===== config.mk =====
export PLATFORM = asap7
export DESIGN_NAME = divide_6_seq
export DESIGN_NICKNAME = d
export VERILOG_FILES = /design/src/rtl/divide_6_seq_pkg.sv /design/src/rtl/divide_6_seq_mod6_step.sv /design/src/rtl/divide_6_seq.sv
export SDC_FILE = /design/constraint.sdc
export NUM_CORES = 1
export LEC_CHECK = 0
export ABC_AREA = 1
export BUFFER_PORTS_ARGS = -buffer_cell BUFx2_ASAP7_75t_R
export CAP_MARGIN = 5
export CORE_MARGIN = 1
export CORE_UTILIZATION = 40
export CORNER = BC
export DETAILED_ROUTE_END_ITERATION = 8
export SYNTH_ARGS = -nofsm -noshare
export SYNTH_HDL_FRONTEND = slang
export SYNTH_HIERARCHICAL = 1
export SYNTH_MINIMUM_KEEP_SIZE = 0
export SYNTH_SLANG_ARGS = --single-unit

===== constraint.sdc =====
# times in ps, capacitances in fF
create_clock -name clk -period 167 [get_ports clk]
set_input_delay 16.7 -clock clk [delete_from_list [all_inputs] [get_ports clk]]
set_output_delay 16.7 -clock clk [all_outputs]
set_load 10 [all_outputs]

===== src/rtl/divide_6_seq_pkg.sv =====
// Shared definitions for the bit-serial divide-by-6 block.
// Holds the state encoding and the remainder width used by the step logic.
package divide_6_seq_pkg;

  typedef enum logic [1:0] {
    IDLE  = 2'd0,
    SHIFT = 2'd1,
    DONE  = 2'd2
  } state_t;

  localparam int DIVISOR = 6;
  localparam int REM_W   = 3;

endpackage


===== src/rtl/divide_6_seq_mod6_step.sv =====
// One restoring-division step by 6: folds one dividend bit into a 0..5 remainder.
// Reusable by the combinational divisibility checkers as a single stage.
module mod6_step
  import divide_6_seq_pkg::*;
(
  input  logic [REM_W-1:0] r_in,
  input  logic             bit_in,
  output logic [REM_W-1:0] r_out,
  output logic             q_bit
);

  localparam logic [REM_W:0]   DIV_WIDE = DIVISOR[REM_W:0];
  localparam logic [REM_W-1:0] DIV_NARR = DIVISOR[REM_W-1:0];

  logic [REM_W:0] t;

  // For t in 6..11 the low three bits minus 6 (mod 8) give exactly t-6.
  always_comb begin
    t     = {r_in, bit_in};
    q_bit = (t >= DIV_WIDE);
    r_out = q_bit ? (t[REM_W-1:0] - DIV_NARR) : t[REM_W-1:0];
  end

endmodule


===== src/rtl/divide_6_seq.sv =====
// Bit-serial unsigned divider by 6: accepts a dividend, shifts it MSB-first
// through a mod-6 step for WIDTH cycles, then presents quotient/remainder.
//
// state | meaning
// IDLE  | waiting for a dividend, in_ready high
// SHIFT | one dividend bit consumed per clock
// DONE  | result presented until out_ready
module divide_6_seq
  import divide_6_seq_pkg::*;
#(
  parameter int WIDTH = 8
) (
  input  logic             clk,
  input  logic             rst_n,
  input  logic             in_valid,
  output logic             in_ready,
  input  logic [WIDTH-1:0] dividend,
  output logic             out_valid,
  input  logic             out_ready,
  output logic [WIDTH-1:0] quotient,
  output logic [2:0]       remainder,
  output logic             divisible
);

  localparam int CNT_W = (WIDTH > 2) ? $clog2(WIDTH) : 1;
  localparam logic [CNT_W-1:0] CNT_LOAD = CNT_W'(WIDTH - 1);

  state_t state_q, state_d;

  logic [WIDTH-1:0] shift_q;
  logic [WIDTH-1:0] quot_q;
  logic [CNT_W-1:0] cnt_q;
  logic [REM_W-1:0] rem_q;
  logic             div_q;

  logic [REM_W-1:0] r_next;
  logic             q_bit;
  logic             accept;
  logic             last_step;

  mod6_step u_step (
    .r_in  (rem_q),
    .bit_in(shift_q[WIDTH-1]),
    .r_out (r_next),
    .q_bit (q_bit)
  );

  always_ff @(posedge clk or negedge rst_n) begin
    if (!rst_n) state_q <= IDLE;
    else        state_q <= state_d;
  end

  always_comb begin
    state_d   = state_q;
    in_ready  = 1'b0;
    out_valid = 1'b0;
    accept    = 1'b0;
    last_step = 1'b0;
    case (state_q)
      IDLE: begin
        in_ready = 1'b1;
        accept   = in_valid;
        if (in_valid) state_d = SHIFT;
      end
      SHIFT: begin
        last_step = (cnt_q == '0);
        if (cnt_q == '0) state_d = DONE;
      end
      DONE: begin
        out_valid = 1'b1;
        if (out_ready) state_d = IDLE;
      end
      default: state_d = IDLE;
    endcase
  end

  // Result registers keep the last answer through IDLE until the next dividend.
  always_ff @(posedge clk or negedge rst_n) begin
    if (!rst_n) begin
      shift_q <= '0;
      quot_q  <= '0;
      cnt_q   <= '0;
      rem_q   <= '0;
      div_q   <= 1'b0;
    end else if (accept) begin
      shift_q <= dividend;
      rem_q   <= '0;
      cnt_q   <= CNT_LOAD;
    end else if (state_q == SHIFT) begin
      shift_q <= {shift_q[WIDTH-2:0], 1'b0};
      quot_q  <= {quot_q[WIDTH-2:0], q_bit};
      rem_q   <= r_next;
      if (last_step) div_q <= (r_next == '0);
      else           cnt_q <= cnt_q - CNT_W'(1);
    end
  end

  assign quotient  = quot_q;
  assign remainder = rem_q;
  assign divisible = div_q;

endmodule


===== asap7_excerpts/config.mk =====
# Some lines of asap7/config.mk
# A value set with ?= is a default, which the design's own settings replace.
export DONT_USE_CELLS          = *x1p*_ASAP7* *xp*_ASAP7*
export DONT_USE_CELLS          += SDF* ICG*
export PLACE_DENSITY ?= 0.60
export MIN_ROUTING_LAYER       ?= M2
export MIN_CLK_ROUTING_LAYER   ?= M4
export MAX_ROUTING_LAYER       ?= M7

===== asap7_excerpts/tech.lef =====
# Some lines of asap7/lef/asap7_tech_1x_201209.lef
LAYER M1
  TYPE ROUTING ;
  DIRECTION VERTICAL ;
  PITCH 0.036 ;
  WIDTH 0.018 ;
END M1
LAYER M2
  TYPE ROUTING ;
  DIRECTION HORIZONTAL ;
  WIDTH 0.018 ;
  PITCH 0.045 0.036 ;
END M2
LAYER M3
  TYPE ROUTING ;
  DIRECTION VERTICAL ;
  PITCH 0.036 ;
  WIDTH 0.018 ;
END M3
LAYER M4
  TYPE ROUTING ;
  DIRECTION HORIZONTAL ;
  PITCH 0.048 ;
  WIDTH 0.024 ;
END M4
LAYER M5
  TYPE ROUTING ;
  DIRECTION VERTICAL ;
  PITCH 0.048 ;
  WIDTH 0.024 ;
END M5
LAYER M6
  TYPE ROUTING ;
  DIRECTION HORIZONTAL ;
  PITCH 0.064 ;
  WIDTH 0.032 ;
END M6
LAYER M7
  TYPE ROUTING ;
  DIRECTION VERTICAL ;
  PITCH 0.064 ;
  WIDTH 0.032 ;
  TYPE ROUTING ;
  DIRECTION VERTICAL ;
END M7
# Some lines of asap7/lef/asap7sc7p5t_28_R_1x_220121a.lef
SITE asap7sc7p5t
  CLASS CORE ;
  SIZE 0.054 BY 0.270 ;
END asap7sc7p5t

===== asap7_excerpts/setRC.tcl =====
# Some lines of asap7/setRC.tcl
# kohm/um and fF/um, for estimates until the routed wires are extracted.
set_layer_rc -layer M2 -resistance 4.62311E-02 -capacitance 1.84542E-01
set_layer_rc -layer M3 -resistance 3.63251E-02 -capacitance 1.53955E-01
set_layer_rc -layer M4 -resistance 2.03083E-02 -capacitance 1.89434E-01
set_layer_rc -layer M5 -resistance 1.93005E-02 -capacitance 1.71593E-01
set_layer_rc -layer M6 -resistance 1.18619E-02 -capacitance 1.76146E-01
set_layer_rc -layer M7 -resistance 1.25311E-02 -capacitance 1.47030E-01
set_wire_rc -signal -resistance 3.23151E-02 -capacitance 1.73323E-01
set_wire_rc -clock -resistance 5.13971E-02 -capacitance 1.44549E-01

===== asap7_excerpts/cells.lib =====
/* An excerpt, not the whole library; the values are those that the flow read. Cells: for some kinds
   of gate, the type with the most total area after synthesis of the first run. Some cells of the
   worst setup path after layout of the first run are included. Delay tables are given for some arcs
   of that path. The other tables are samples, cut to their first index points. Units and nominal
   conditions, the same in each file, are given once. Other cells, attributes and tables are
   omitted. */
/* asap7/lib/NLDM/asap7sc7p5t_SIMPLE_RVT_FF_nldm_211120.lib.gz */
library (asap7sc7p5t_SIMPLE_RVT_FF_nldm_250407) {
  delay_model : table_lookup;
  capacitive_load_unit (1,ff);
  leakage_power_unit : "1pW";
  time_unit : "1ps";
  voltage_unit : "1V";
  nom_temperature : 0;
  nom_voltage : 0.77;
  operating_conditions (FF_0.77_0) {
    process : 1;
    temperature : 0;
    voltage : 0.77;
  }
  lu_table_template (delay_template_7x7) {
    variable_1 : input_net_transition;
    variable_2 : total_output_net_capacitance;
  }
  power_lut_template (power_template_7x7) {
    variable_1 : input_transition_time;
    variable_2 : total_output_net_capacitance;
  }
  cell (AND2x4_ASAP7_75t_R) {
    area : 0.1458;
    pin (Y) {
      direction : output;
      function : "(A * B)";
      timing () {
        related_pin : "A";
        timing_sense : positive_unate;
        timing_type : combinational;
        cell_fall (delay_template_7x7) {
          index_1 ("5, 10, 20, 40, 80, 160, 320");
          index_2 ("2.88, 5.76, 11.52, 23.04, 46.08, 92.16, 184.32");
          values ( \
            "14.2719, 16.503, 20.3198, 27.2873, 40.8339, 67.7244, 121.445", \
            "15.9704, 18.202, 22.021, 29.0008, 42.5508, 69.4393, 123.17", \
            "19.2737, 21.5035, 25.3264, 32.3034, 45.8536, 72.7428, 126.48", \
            "24.3851, 26.717, 30.6194, 37.6596, 51.2071, 78.1241, 131.834", \
            "31.6507, 34.1595, 38.2088, 45.3328, 58.9173, 85.8292, 139.525", \
            "42.1479, 44.9063, 49.266, 56.5501, 70.1588, 97.037, 150.771", \
            "57.9601, 61.1127, 65.9182, 73.6044, 87.3246, 114.126, 167.777" \
          );
        }
      }
    }
    pin (A) {
      direction : input;
      capacitance : 1.12829;
      rise_capacitance : 1.12829;
      fall_capacitance : 1.10568;
    }
    pin (B) {
      direction : input;
      capacitance : 1.0873;
      rise_capacitance : 1.08537;
      fall_capacitance : 1.0873;
    }
  }
  cell (NAND2x1_ASAP7_75t_R) {
    area : 0.08748;
    cell_leakage_power : 73.0228;
    leakage_power () {
      value : 73.0228;
    }
    pin (Y) {
      direction : output;
      function : "(!A) + (!B)";
      internal_power () {
        related_pin : "B";
        rise_power (power_template_7x7) {
          index_1 ("5, 10");
          index_2 ("0.72, 1.44, 2.88");
          values ( \
            "0.258992, 0.283162, 0.305277", \
            "0.236216, 0.257186, 0.281577" \
          );
        }
      }
    }
    pin (A) {
      direction : input;
      capacitance : 1.07898;
      rise_capacitance : 1.07898;
      fall_capacitance : 1.04531;
    }
    pin (B) {
      direction : input;
      capacitance : 1.08055;
      rise_capacitance : 1.07894;
      fall_capacitance : 1.08055;
    }
  }
  cell (NOR2x1_ASAP7_75t_R) {
    area : 0.08748;
    cell_leakage_power : 45.8729;
    leakage_power () {
      value : 45.8729;
    }
    pin (Y) {
      direction : output;
      function : "(!A * !B)";
    }
    pin (A) {
      direction : input;
      capacitance : 1.08944;
      rise_capacitance : 1.05275;
      fall_capacitance : 1.08944;
    }
    pin (B) {
      direction : input;
      capacitance : 1.10419;
      rise_capacitance : 1.10419;
      fall_capacitance : 1.10223;
    }
  }
}
/* asap7/lib/NLDM/asap7sc7p5t_SEQ_RVT_FF_nldm_220123.lib */
library (asap7sc7p5t_SEQ_RVT_FF_nldm_220123) {
  lu_table_template (delay_template_7x7) {
    variable_1 : input_net_transition;
    variable_2 : total_output_net_capacitance;
  }
  power_lut_template (passive_power_template_7x1) {
    variable_1 : input_transition_time;
  }
  cell (DFFASRHQNx1_ASAP7_75t_R) {
    area : 0.37908;
    leakage_power () {
      value : 190.671;
    }
    pin (QN) {
      direction : output;
      function : "IQN";
      timing () {
        related_pin : "CLK";
        timing_sense : non_unate;
        timing_type : rising_edge;
        cell_fall (delay_template_7x7) {
          index_1 ("5, 10, 20, 40, 80, 160, 320");
          index_2 ("0.72, 1.44, 2.88, 5.76, 11.52, 23.04, 46.08");
          values ( \
            "36.5224, 40.4407, 46.7566, 56.3899, 71.9257, 99.6584, 153.253", \
            "38.0546, 41.9779, 48.2945, 57.9249, 73.4601, 101.169, 154.744", \
            "40.8568, 44.7739, 51.0991, 60.73, 76.2625, 103.966, 157.508", \
            "45.0069, 48.9207, 55.2367, 64.8754, 80.4174, 108.155, 161.747", \
            "50.5199, 54.4289, 60.7485, 70.3828, 85.9414, 113.695, 167.257", \
            "57.7569, 61.6462, 67.9493, 77.5765, 93.1119, 120.851, 174.49", \
            "66.8251, 70.6945, 76.9778, 86.5942, 102.135, 129.85, 183.41" \
          );
        }
      }
    }
    pin (CLK) {
      direction : input;
      capacitance : 0.503152;
      rise_capacitance : 0.503152;
      fall_capacitance : 0.502958;
      internal_power () {
        when : "(!D * !RESETN * !SETN * !QN)";
        rise_power (passive_power_template_7x1) {
          index_1 ("5, 10");
          values ( \
            "0.3345, 0.32966" \
          );
        }
      }
    }
    pin (D) {
      direction : input;
      capacitance : 0.623429;
      rise_capacitance : 0.623429;
      fall_capacitance : 0.620511;
    }
    pin (RESETN) {
      direction : input;
      capacitance : 0.802909;
      rise_capacitance : 0.802909;
      fall_capacitance : 0.800303;
    }
    pin (SETN) {
      direction : input;
      capacitance : 1.16446;
      rise_capacitance : 1.16211;
      fall_capacitance : 1.16446;
    }
    ff (IQN,IQNN) {
      clear : "!SETN";
      clocked_on : "CLK";
      next_state : "!D";
      preset : "!RESETN";
    }
  }
}

# Word-level counts from Yosys, hierarchy flattened
# Cells that the tools add are included.
[totals]
out_inout_bits = 14
ff_bits = 25
[op_classes]
bitwise_logic = 1
order_cmp = 1
n_mux = 16
addsub = 2
n_reduce_logical = 8
eq_ne = 6
[ops]
columns = ["operator", "count"]
rows = [
  ["$mux W3", 6],
  ["$mux W8", 2],
  ["$ne A2 B2 Y1 const B", 4],
  ["$logic_not A3 Y1", 2],
  ["$mux W2", 3],
  ["$pmux W2 S3", 1],
  ["$reduce_and A3 Y1", 2],
  ["$ge A4 B3 Y1 const B", 1],
  ["$mux W1", 4],
  ["$reduce_and A2 Y1", 2],
  ["$sub A3 B1 Y3 const B", 1],
  ["$sub A3 B3 Y3 const B", 1],
  ["$eq A2 B1 Y1 const B", 1],
  ["$eq A2 B2 Y1 const B", 1],
  ["$logic_not A2 Y1", 1],
  ["$reduce_bool A2 Y1", 1],
  ["$not A1 Y1", 1],
]

# Logic depth before layout (Yosys ltp)
# Gate-level depths: netlist of the first run.
[logic_depth]
word_depth = 5
ltp_mapped = 6

# Hierarchy
# The synthesis of the first run kept the hierarchy.
[by_module_without_submodules]
columns = ["mod", "area_per_inst_um2", "cells_per_inst", "seq_area_each_um2", "n_inst"]
rows = [
  ["divide_6_seq", 18.167, 124, 9.477, 1],
  ["mod6_step", 1.006, 11, 0.000, 1],
]

# Worst setup path after synthesis of the first run
# Ideal clock, no wire load.
[synth_timing]
path_kind = "reg-to-reg"
from = "register rem_q[0] (netlist: remainder[0])"
to = "register div_q (netlist: divisible)"
required_ps = 152.0
path_buffers = 0
slack_ps = 1.8
t_arrival_ps = 150.2
path_stages_with_launch = 7
synth_period_minus_slack_ps = 165.2
cell_sequence = "DFFASRHQNx1 > INVx1 > INVx1 > NAND2x1 > OAI21x1 > OR3x1 > OAI21x1"
[synth_between]
elab_chain_len = 3
word_cells_on_any_way = 4
cone_classes = "add/sub: 1; order compare: 1; mux: 1; reduce/logical: 1"
[synth_rtl]
columns = ["item", "line_no", "source"]
rows = [
  ["start: declaration", "divide_6_seq.sv:33", "logic [REM_W-1:0] rem_q;"],
  ["start signal: assignment", "divide_6_seq.sv:92", "rem_q <= r_next;"],
  ["$ge A4 B3 Y1 or $sub A3 B3 Y3 (tied branches)", "divide_6_seq_mod6_step.sv:20, divide_6_seq_mod6_step.sv:21", ""],
  ["$mux W3 (*)", "divide_6_seq_mod6_step.sv:21", "r_out = q_bit ? (t[REM_W-1:0] - DIV_NARR) : t[REM_W-1:0];"],
  ["named net r_next[1]", "divide_6_seq.sv:36", "logic [REM_W-1:0] r_next;"],
  ["$logic_not A3 Y1 (*)", "divide_6_seq.sv:93", "if (last_step) div_q <= (r_next == '0);"],
  ["end signal: assignment", "divide_6_seq.sv:93", ""],
  ["end: declaration", "divide_6_seq.sv:34", "logic div_q;"],
]
# Mark *: on every way through the listed nets, which the timed path passes. The rest lies on a longest branch.
# A chain may end at the register's enable or synchronous reset.

# Worst setup path in the final report of the first run
[layout_timing]
from = "register state_q[1]"
to = "output port in_ready"
[layout_between]
elab_chain_len = 2
[layout_rtl]
columns = ["item", "line_no", "source"]
rows = [
  ["start: declaration", "divide_6_seq.sv:28", "state_t state_q, state_d;"],
  ["start signal: assignment", "divide_6_seq.sv:50", "else state_q <= state_d;"],
  ["$logic_not A2 Y1", "divide_6_seq.sv:59", "case (state_q)"],
  ["$mux W1", "divide_6_seq.sv:59", ""],
  ["end: declaration", "divide_6_seq.sv:16", "output logic in_ready,"],
]
# Every way passes these cells.

# Cells and area after synthesis of the first run, for the excerpt's cell types
[synth_cell_usage]
columns = ["cell", "count", "area_um2"]
rows = [
  ["DFFASRHQNx1", 25, 9.477],
  ["NAND2x1", 17, 1.487],
  ["NOR2x1", 15, 1.312],
  ["AND2x4", 1, 0.146],
  ["types not in the excerpt (18)", 77, 6.751],
  ["all cells", 135, 19.173],
]

# Slew, load and delay along the final worst setup path of the first run
# Loads are pin plus wire capacitance. Wire resistance can move a delay away from a plain table lookup.
[layout_path_start]
path_kind = "reg-to-output"
launch_clock_arrival_ps = 37.1
[layout_arcs]
columns = ["cell", "arc", "edges", "input_wire_delay_ps", "in_slew_ps", "fanout", "output_load_fF", "cell_delay_ps", "out_arrival_ps"]
rows = [
  ["DFFASRHQNx1", "CLK->QN", "rise->fall", 0.0, 32.9, 3, 3.64, 56.2, 93.3],
  ["BUFx3", "A->Y", "fall->fall", 0.3, 31.5, 4, 5.79, 23.7, 117.2],
  ["AND2x4", "A->Y", "fall->fall", 0.3, 14.0, 1, 3.06, 17.3, 134.8],
  ["BUFx12f", "A->Y", "fall->fall", 0.5, 8.2, 1, 10.21, 14.1, 149.3],
]
[layout_capture]
t_arrival_ps = 150.6
required_ps = 150.3
slack_ps = -0.3

==> results of run 1 <==
per-layer routing:
layer | GRT usage | wire length, um | vias up
M7 | 0 | 0 | -
M5 | 0.0220 | 12 | 0
M3 | 0.130 | 182 | 56
M1 | - | - | 530
M4 | 0.0205 | 24 | 17
M2 | 0.113 | 122 | 733
M6 | 0 | 0 | 0
worst max-delay path by stage:
stage / cells past startpoint / end / startpoint / slack (ps)
after CTS: 3 / out_valid / state_q[1]$_DFFE_PN0P_ / -0.8
after floorplan: 6 / divisible$_DFFE_PN0P_ / remainder[0]$_DFFE_PN0P_ / 2
after detailed placement: 5 / shift_q[2]$_DFFE_PN0P_ / state_q[0]$_DFFE_PN0P_ / 15
after global routing: 3 / in_ready / state_q[1]$_DFFE_PN0P_ / -4
final: 3 / in_ready / state_q[1]$_DFFE_PN0P_ / -0.3
after global placement: 6 / shift_q[7]$_DFFE_PN0P_ / state_q[0]$_DFFE_PN0P_ / 19
flip-flops by register name (all words and copies together) (netlist names):
name	flops
state_q	2
shift_q	8
remainder	3
cnt_q	3
divisible	1
quotient	8
worst max-delay path, stage by stage, from the launching register on:
cell         delay, ps
DFFASRHQNx1         56
BUFx3               24
AND2x4              17
BUFx12f             14
layout make-up:
class	count	area (um2)
multi-input combinational	78	8.05
timing repair buffer	48	3.88
tie	25	1.09
fill	265	20.8
tap	50	1.46
sequential	25	9.48
inverter	26	1.20
clock inverter	1	0.0875
clock buffer	3	0.219
stage by stage:
step | TNS [ps] | util | power (mW)
finish | -0.250 | 0.550 | 1.35
global route | -6.00 | 0.550 | 1.40
CTS | -0.849 | 0.548 | 1.36
detailed placement | 0 | 0.505 | 1.22
global placement | 0 | 0.505 | 1.21
floorplan | 0 | - | 1.10
synth_stat cells (all sizes together):
cell type   n
AOI21       9
BUF         5
AOI211      1
NAND3       1
OAI21       6
AO21       10
NOR2       18
AO22        5
NAND2      18
AND2        3
OR2         4
TIEHI       1
AND3        2
INV        26
DFFASRHQN  25
OR3         1
cells by family (layout without fill, tap and decap cells):
logic type / after synthesis / count (layout)
compound gates: 31 / 31
buf+inv: 31 / 78
flops: 25 / 25
other cells: 1 / 25
simple gates: 47 / 47
power breakdown:
group          internal (mW)  switching, mW
Combinational          0.288          0.545
Clock                 0.0290         0.0754
Sequential             0.344         0.0740
cells in the final DEF (no fill, tap or decap), drive strengths merged:
master	Yosys	routed
TIEHI	1	25
OR2	4	4
AND3	2	2
NAND2	18	18
NAND3	1	1
OAI21	6	6
AO22	5	5
AO21	10	10
INV	26	27
AOI21	9	9
DFFASRHQN	25	25
OR3	1	1
AND2	3	3
BUF	5	51
NOR2	18	18
AOI211	1	1
repair_timing:
item / 4_1_cts / 5_1_grt
setup buffers: 0 / 0
resized for setup: 8 / 2
hold buffers: 19 / 0
setup endpoints to repair: 2 / 2
hold endpoints to repair: 34 / 0
==> qor.txt, run 1 <==
status: finished, violations left
Core Box Area: 46.3 um2
vias in the first global route: 1,313
worst-case clock skew: 4.10 ps
Pwr per Cell Area: 53,200 nW/um2
WHS: 5.05 ps
CP Launch Type: flip-flop
final setup margin: -0.250 ps
Mean Syn Cell Area: 0.142 um2
Die H: 8.92 um
area leader, netlist: DFFASRHQNx1
Hold Path Cell Cnt: 4
post-synth top area share: 0.494
compound-gate portion of the synthesized area: 0.180
initial core utilization: 0.414
fraction of the mapped netlist area in adder cells: 0
via count: 1,336
Layout area overhead: 32.8%
initial DRC count: 18
min cycle time layout: 167 ps
gpl congestion: 0.491
maximum fanout along the worst path: 4
DPL Wire Length: 255 um
DRC Markers: 0
maximum vdd ir drop: 7680 uV
Vias/cell: 5.22
num rows: 25
post-synthesis cell type count: 22
io pins: 26
Slew Limit Headroom: 0.738
FMAX: 5980 MHz
Hold Path Class: primary input to flip-flop
Worst Tran Pin Value: 84.0 ps
r2r endpoint: shift_q[7]$_DFFE_PN0P_
DIE AREA: 79.6 um2
violated checks: setup timing
XOR/XNOR Fraction of Synth Area: 0
CTS buffer count: 3
final hold vios: 0
YS warnings: 33
clk sinks: 25
drt pass-1 iters: 4
final instance area: 25.5 um2
setup violators final: 1
clk slew on worst S/H paths: 33 ps
Reg2Reg Launch Point: state_q[0]$_DFFE_PN0P_
hold_sp: out_ready
simple-gate share of the synthesized area: 0.233
final non-filler cell total: 256
nature of the critical path endpoint: output port
top cells by area, synth: DFFASRHQNx1 49%, NAND2x1 7.8%, NOR2x1 6.8%
pin count of the biggest net entering global routing: 26
post-synthesis register bit count: 25
critical setup path kind: flip-flop to output port
Hold EP: state_q[1]$_DFFE_PN0P_
worst skew pair latency: 38 ps
global-route wire length before repair: 581 um
DR WL/cell: 1.33 um
GRT Residual Overflow: 0
GRT Total Usage: 0.0589
DRT Wirelength: 341 um
synthesized area: 19.2 um2
Cells after DPL: 233
main combinational cell family by area after synthesis: simple AND/OR/NAND/NOR gates
layout net count: 219
setup slack, reg-to-reg: 1 ps
CTS tree: done
arrival time worst endpoint: 151 ps
max cap viols: 0
R2R cell count: 6
DP Area: 23.4 um2
CTS root buf: BUFx2
fraction of final layout cells sized beyond drive strength 1: 0.330
n_diodes: 0
RSZ-0062 raised after global routing: yes
Longest Clk Path Bufs: 2
ANT nets after route: 0
Horiz. Die Dim: 8.92 um
fin crit share: 1.00
Final Slew Violations: 0
PortBufs: 25
Leakage: 11.7 nW
sequential-to-total area share from yosys stat: 0.494
CP required: 150 ps
CTS HTree Levels: 1
Synth Instances: 135
Setup WS pre-CTS: 15.0 ps
Note: power is estimated with default switching activity, not from simulation.
==> inputs of run 2 (changes only) <==
Settings changed: ABC_AREA 1 to not set.
==> run 2 against run 1 <==
The flow finishes with violations (hold timing); critical path depth stayed put; register-to-register slack gained 12 ps; combinational power increased by 5.5%; flip-flop and latch count unchanged; synthesized cell count shrank 4.4%; maximum frequency increased by 2.9%; non-clock buffer count fell by 7; count of clock-buffer cells in the layout up 1; largest cell class unchanged; die area decreased by 3.2%.
==> qor.txt, run 2 <==
status: finished, violations left
violated checks: hold timing
fraction of final layout cells sized beyond drive strength 1: 0.384
critical setup path kind: flip-flop to output port
CTS buffer count: 3
most common cell after layout, fill and taps aside: BUFx2
simple-gate share of the synthesized area: 0.128
CP required: 150 ps
min cycle time layout: 163 ps
CP Launch Type: flip-flop
Post-synth ARST share: 1.00
post-synthesis cell type count: 27
Cells after DPL: 223
most numerous cell in the Yosys netlist: INVx1
initial DRC count: 43
top cells by area, synth: DFFASRHQNx1 52%, INVx1 6.4%, AO32x1 6.3%
pin count of the biggest net entering global routing: 19
Pwr per Cell Area: 59,400 nW/um2
Hold Path Cell Cnt: 3
routed wl M3: 184 um
Vias/cell: 5.88
clk slew on worst S/H paths: 32 ps
via count: 1,400
Mean Syn Cell Area: 0.143 um2
Slew Limit Headroom: 0.858
WHS: -0.191 ps
Hold EP: shift_q[0]$_DFFE_PN0P_
hold_sp: dividend[0]
M2 Wirelength: 141 um
final instance area: 24.3 um2
PortBufs: 25
compound-gate portion of the synthesized area: 0.236
worst-case clock skew: 3.78 ps
n_diodes: 0
YS warnings: 33
GRT Residual Overflow: 0
r2r endpoint: quotient[1]$_DFFE_PN0P_
worst skew pair latency: 38 ps
final non-filler cell total: 238
most frequent cells in the layout: 34 x BUFx2, 25 x DFFASRHQNx1, 25 x TIEHIx1
DRT Wirelength: 359 um
io pins: 26
maximum fanout along the worst path: 4
CTS root buf: BUFx2
post-synth top area share: 0.515
final hold vios: 1
fraction of the mapped netlist area in adder cells: 0
Synth top cells by count: 27 x INVx1, 25 x DFFASRHQNx1, 10 x AO32x1, 10 x OA21x2, 10 x OR3x1
overall power: 1.44 mW
ANT nets after route: 0
initial core utilization: 0.420
num rows: 24
drt pass-1 iters: 3
Layout area overhead: 32.0%
synthesized area: 18.4 um2
area leader, netlist: DFFASRHQNx1
gpl congestion: 0.487
max cap viols: 0
Post-synth top flop: DFFASRHQNx1
setup_tns: 0 ps
layout net count: 203
setup slack, reg-to-reg: 13 ps
post-synthesis register bit count: 25
Synth Instances: 129
FMAX: 6150 MHz
Core Box Area: 43.7 um2
R2R cell count: 4
M4 wire len: 22 um
Final Slew Violations: 0
clk sinks: 25
DIE AREA: 77.1 um2
setup violators final: 0
Hold Path Class: primary input to flip-flop
CTS HTree Levels: 1
GRT Total Usage: 0.0605
Reg2Reg Launch Point: state_q[0]$_DFFE_PN0P_
DR WL/cell: 1.51 um
Die H: 8.78 um
Longest Clk Path Bufs: 2
fin crit share: 0.974
Worst Tran Pin Value: 45.5 ps
global-route wire length before repair: 613 um
vias in the first global route: 1,412
DPL Wire Length: 258 um
DP Area: 22.3 um2
sequential-to-total area share from yosys stat: 0.515
DRC Markers: 0
RSZ-0062 raised after global routing: yes
nature of the critical path endpoint: output port
XOR/XNOR Fraction of Synth Area: 0
main combinational cell family by area after synthesis: compound AO/OA/AOI/OAI gates
Horiz. Die Dim: 8.78 um
Leakage: 11.8 nW
arrival time worst endpoint: 146 ps
maximum vdd ir drop: 8580 uV
CTS tree: done
-- run 2: cell types whose count changed in the layout (fill, tap and decap cells not counted), sizes merged, moves of 3 or more --
cell   change
OR2        -4
OAI21      -5
NAND2     -16
AOI21      -8
INV        +3
AO32      +10
AO21       +4
BUF        -6
AO22       -4
AND3       +3
NOR2      -18
OR3        +9
OA21      +10
-- run 2: worst max-delay path: stages, from the launching register on --
cell and delay, ps:
DFFASRHQNx1 58, BUFx6f 20, AND2x4 15, BUFx12f 15
-- run 2: stage by stage --
| stage | setup slack, ps | util |
|---|---|---|
| after floorplan | 6.24 | - |
| after global placement | 21.5 | 0.511 |
| after detailed placement | 17.9 | 0.511 |
| after CTS | -1.57 | 0.550 |
| after global routing | -1.87 | 0.555 |
| final | 4.40 | 0.555 |
-- run 2: layout make-up --
class | instances | area [um2]
clock buffers | 4 | 0.452
fillers | 240 | 19.5
inverters | 30 | 1.43
multi-input cells | 65 | 6.81
flip-flops and latches | 25 | 9.48
well taps | 48 | 1.40
tie cells | 25 | 1.09
repair buffers | 41 | 3.60
-- run 2: worst max-delay path by stage --
stage	startpoint	end	slack (ps)
after floorplan	remainder[1]$_DFFE_PN0P_	divisible$_DFFE_PN0P_	6
after global routing	state_q[0]$_DFFE_PN0P_	out_valid	-2
after detailed placement	remainder[1]$_DFFE_PN0P_	divisible$_DFFE_PN0P_	18
after global placement	remainder[1]$_DFFE_PN0P_	divisible$_DFFE_PN0P_	22
after CTS	state_q[0]$_DFFE_PN0P_	out_valid	-2
final	state_q[1]$_DFFE_PN0P_	in_ready	4
-- run 2: cell families (layout without fill, tap and decap cells) --
kind of cell | Yosys count | count (layout)
buffers and inverters | 38 | 75
flip-flops | 25 | 25
AND/OR/NAND/NOR | 25 | 25
AO/OA/AOI/OAI | 40 | 40
other | 1 | 25
-- run 2: per-layer routing --
metal	GRT usage	part of all wire	vias to the layer above
M7	0	0	-
M6	0	0	0
M5	0.0174	0.028	0
M4	0.0198	0.061	13
M3	0.128	0.51	58
M2	0.128	0.39	794
M1	-	-	535
-- run 2: power by group --
group / switching (mW) / leakage, nW / internal (mW)
clock network: 0.0701 / 0.359 / 0.0655
registers: 0.0627 / 2.88 / 0.365
logic: 0.501 / 8.55 / 0.378
-- run 2: timing repair --
| item | 4_1_cts | 5_1_grt |
|---|---|---|
| endpoints found under the hold margin | 31 | 0 |
| resized for setup | 11 | 2 |
| pin swaps | 0 | 1 |
| setup buffers | 2 | 1 |
| setup endpoints to repair | 2 | 2 |
| hold buffers | 8 | 0 |
| cloned | 0 | 0 |
==> inputs of run 3 (changes only) <==
Settings changed: SYNTH_HIERARCHICAL 1 to not set, SYNTH_MINIMUM_KEEP_SIZE 0 to not set.
==> run 3 against run 2 <==
The run now ends clean; wire length fell by 8.1%; clock power fell by 27%; via count fell by 8.2%; non-clock buffer count rose by 1; core utilization fell by 1.4 points; sequential power rose by 2%; largest cell class unchanged.
==> qor.txt, run 3 <==
RSZ-0062 raised after global routing: no
clk sinks: 25
DP Area: 21.9 um2
Post-synth top flop: DFFASRHQNx1
DRT Wirelength: 330 um
gpl congestion: 0.487
critical setup path kind: flip-flop to output port
Vias/cell: 5.49
io pins: 26
maximum fanout along the worst path: 11
CTS buffer count: 3
GRT Total Usage: 0.0574
top cells by area, synth: DFFASRHQNx1 54%, INVx1 6.7%, AO32x1 5.9%
DR WL/cell: 1.41 um
area occupied by multi-input gates: 6.37 um2
post-synthesis cell type count: 22
Slew Limit Headroom: 0.770
Synth Instances: 122
ANT nets after route: 0
setup_tns: 0 ps
FMAX: 6150 MHz
most common cell after layout, fill and taps aside: BUFx2
Pwr per Cell Area: 59,300 nW/um2
fin crit share: 0.974
Leakage: 10.8 nW
initial DRC count: 39
status: finished, final reports clean
fraction of final layout cells sized beyond drive strength 1: 0.360
CTS tree: done
Layout area overhead: 30.5%
via count: 1,285
post-synthesis register bit count: 25
final instance area: 23.1 um2
min cycle time layout: 163 ps
Fill cells: 244
Synth top cells by count: 27 x INVx1, 25 x DFFASRHQNx1, 12 x OR3x1
Horiz. Die Dim: 8.65 um
n_diodes: 0
nature of the critical path endpoint: output port
drt pass-1 iters: 3
Longest Clk Path Bufs: 2
setup violators final: 0
global-route wire length before repair: 548 um
DRC Markers: 0
Critical Path Source: state_q[0]$_DFFE_PN0P_
Die H: 8.65 um
DIE AREA: 74.8 um2
max cap viols: 0
maximum vdd ir drop: 7630 uV
arrival time worst endpoint: 146 ps
most numerous cell in the Yosys netlist: INVx1
initial core utilization: 0.414
worst-case clock skew: 4.49 ps
Hold Path Class: primary input to flip-flop
area leader, netlist: DFFASRHQNx1
Core Box Area: 42.7 um2
overall power: 1.37 mW
layout net count: 199
Post-synth ARST share: 1.00
clk slew on worst S/H paths: 33 ps
synthesized area: 17.7 um2
Final Slew Violations: 0
final hold vios: 0
post-synth top area share: 0.536
CTS root buf: BUFx2
PortBufs: 25
CTS HTree Levels: 1
CP Launch Type: flip-flop
worst skew pair latency: 38 ps
vias in the first global route: 1,254
most frequent cells in the layout: 36 x BUFx2, 27 x INVx1, 25 x DFFASRHQNx1, 25 x TIEHIx1, 12 x OR3x1
Reg2Reg Launch Point: state_q[0]$_DFFE_PN0P_
YS warnings: 1
num rows: 24
pin count of the biggest net entering global routing: 23
DPL Wire Length: 250 um
register area: 9.48 um2
Worst Tran Pin Value: 73.4 ps
CP required: 150 ps
hold_sp: dividend[4]
GRT Residual Overflow: 0
Mean Syn Cell Area: 0.145 um2
sequential-to-total area share from yosys stat: 0.536
==> run 3: layer usage <==
layer	vias to the layer above	routed length (um)	global-route usage	share of wire
M5	0	12	0.0222	0.036
M2	699	126	0.122	0.38
M6	0	0	0	0
M4	17	19	0.0180	0.058
M3	58	171	0.117	0.52
M1	511	-	-	-
M7	-	0	0	0
==> run 3: area by class of cell <==
class | count | share of cell area
Sequential cell | 25 | 0.411
Inverter | 27 | 0.0512
Tie cell | 25 | 0.0474
Timing Repair Buffer | 42 | 0.142
Tap cell | 48 | 0.0606
Clock buffer | 4 | 0.0126
Multi-Input combinational cell | 63 | 0.276
==> run 3: logic make-up (layout without fill, tap and decap cells) <==
group,count (synthesis),after routing,synth area share
AOI/OAI and AO/OA,36,36,0.216
buffers and inverters,33,73,0.101
DFF,25,25,0.536
other,1,25,0.00247
and+or+nand+nor,27,27,0.144
==> run 3: worst max-delay path, stage by stage, from the launching register on <==
cell and delay [ps]:
DFFASRHQNx1 50, BUFx6f 20, AND2x2 17, BUFx3 21
==> run 3: through the flow <==
| step | hold WS [ps] | std cells | utilization | worst slack [ps] |
|---|---|---|---|---|
| 6_report | 0.639 | 234 | 0.541 | 4.39 |
| 5_1_grt | 0.739 | 234 | 0.541 | 1.51 |
| 4_1_cts | 0.0645 | 230 | 0.532 | 0.964 |
| 3_5_place_dp | 31.7 | 219 | 0.512 | 19.2 |
| 3_3_place_gp | 31.4 | 219 | 0.512 | 20.8 |
| 2_1_floorplan | -0.203 | 146 | - | 6.52 |
==> run 3: path summary, 6_finish.rpt <==
check	endpoint	slack, ps	depth (start not counted)
max in group asynchronous	quotient[0]$_DFFE_PN0P_	112	4
min reg2reg	cnt_q[2]$_DFFE_PN0P_	41	1
min	shift_q[4]$_DFFE_PN0P_	0.6	3
min in group asynchronous	shift_q[5]$_DFFE_PN0P_	8	3
max	out_valid	4	3
max reg2reg	cnt_q[1]$_DFFE_PN0P_	17	4
==> run 3: report_power, final <==
group | switching (mW) | internal, mW | leakage [nW]
logic | 0.479 | 0.356 | 7.73
registers | 0.0649 | 0.369 | 2.89
clock network | 0.0672 | 0.0322 | 0.174
==> run 3: timing repair <==
action / CTS / global route
endpoints found under the hold margin: 27 / 4
gates resized for setup: 1 / 2
endpoints found under the setup margin: 1 / 2
hold buffers: 5 / 4
setup buffers: 2 / 0
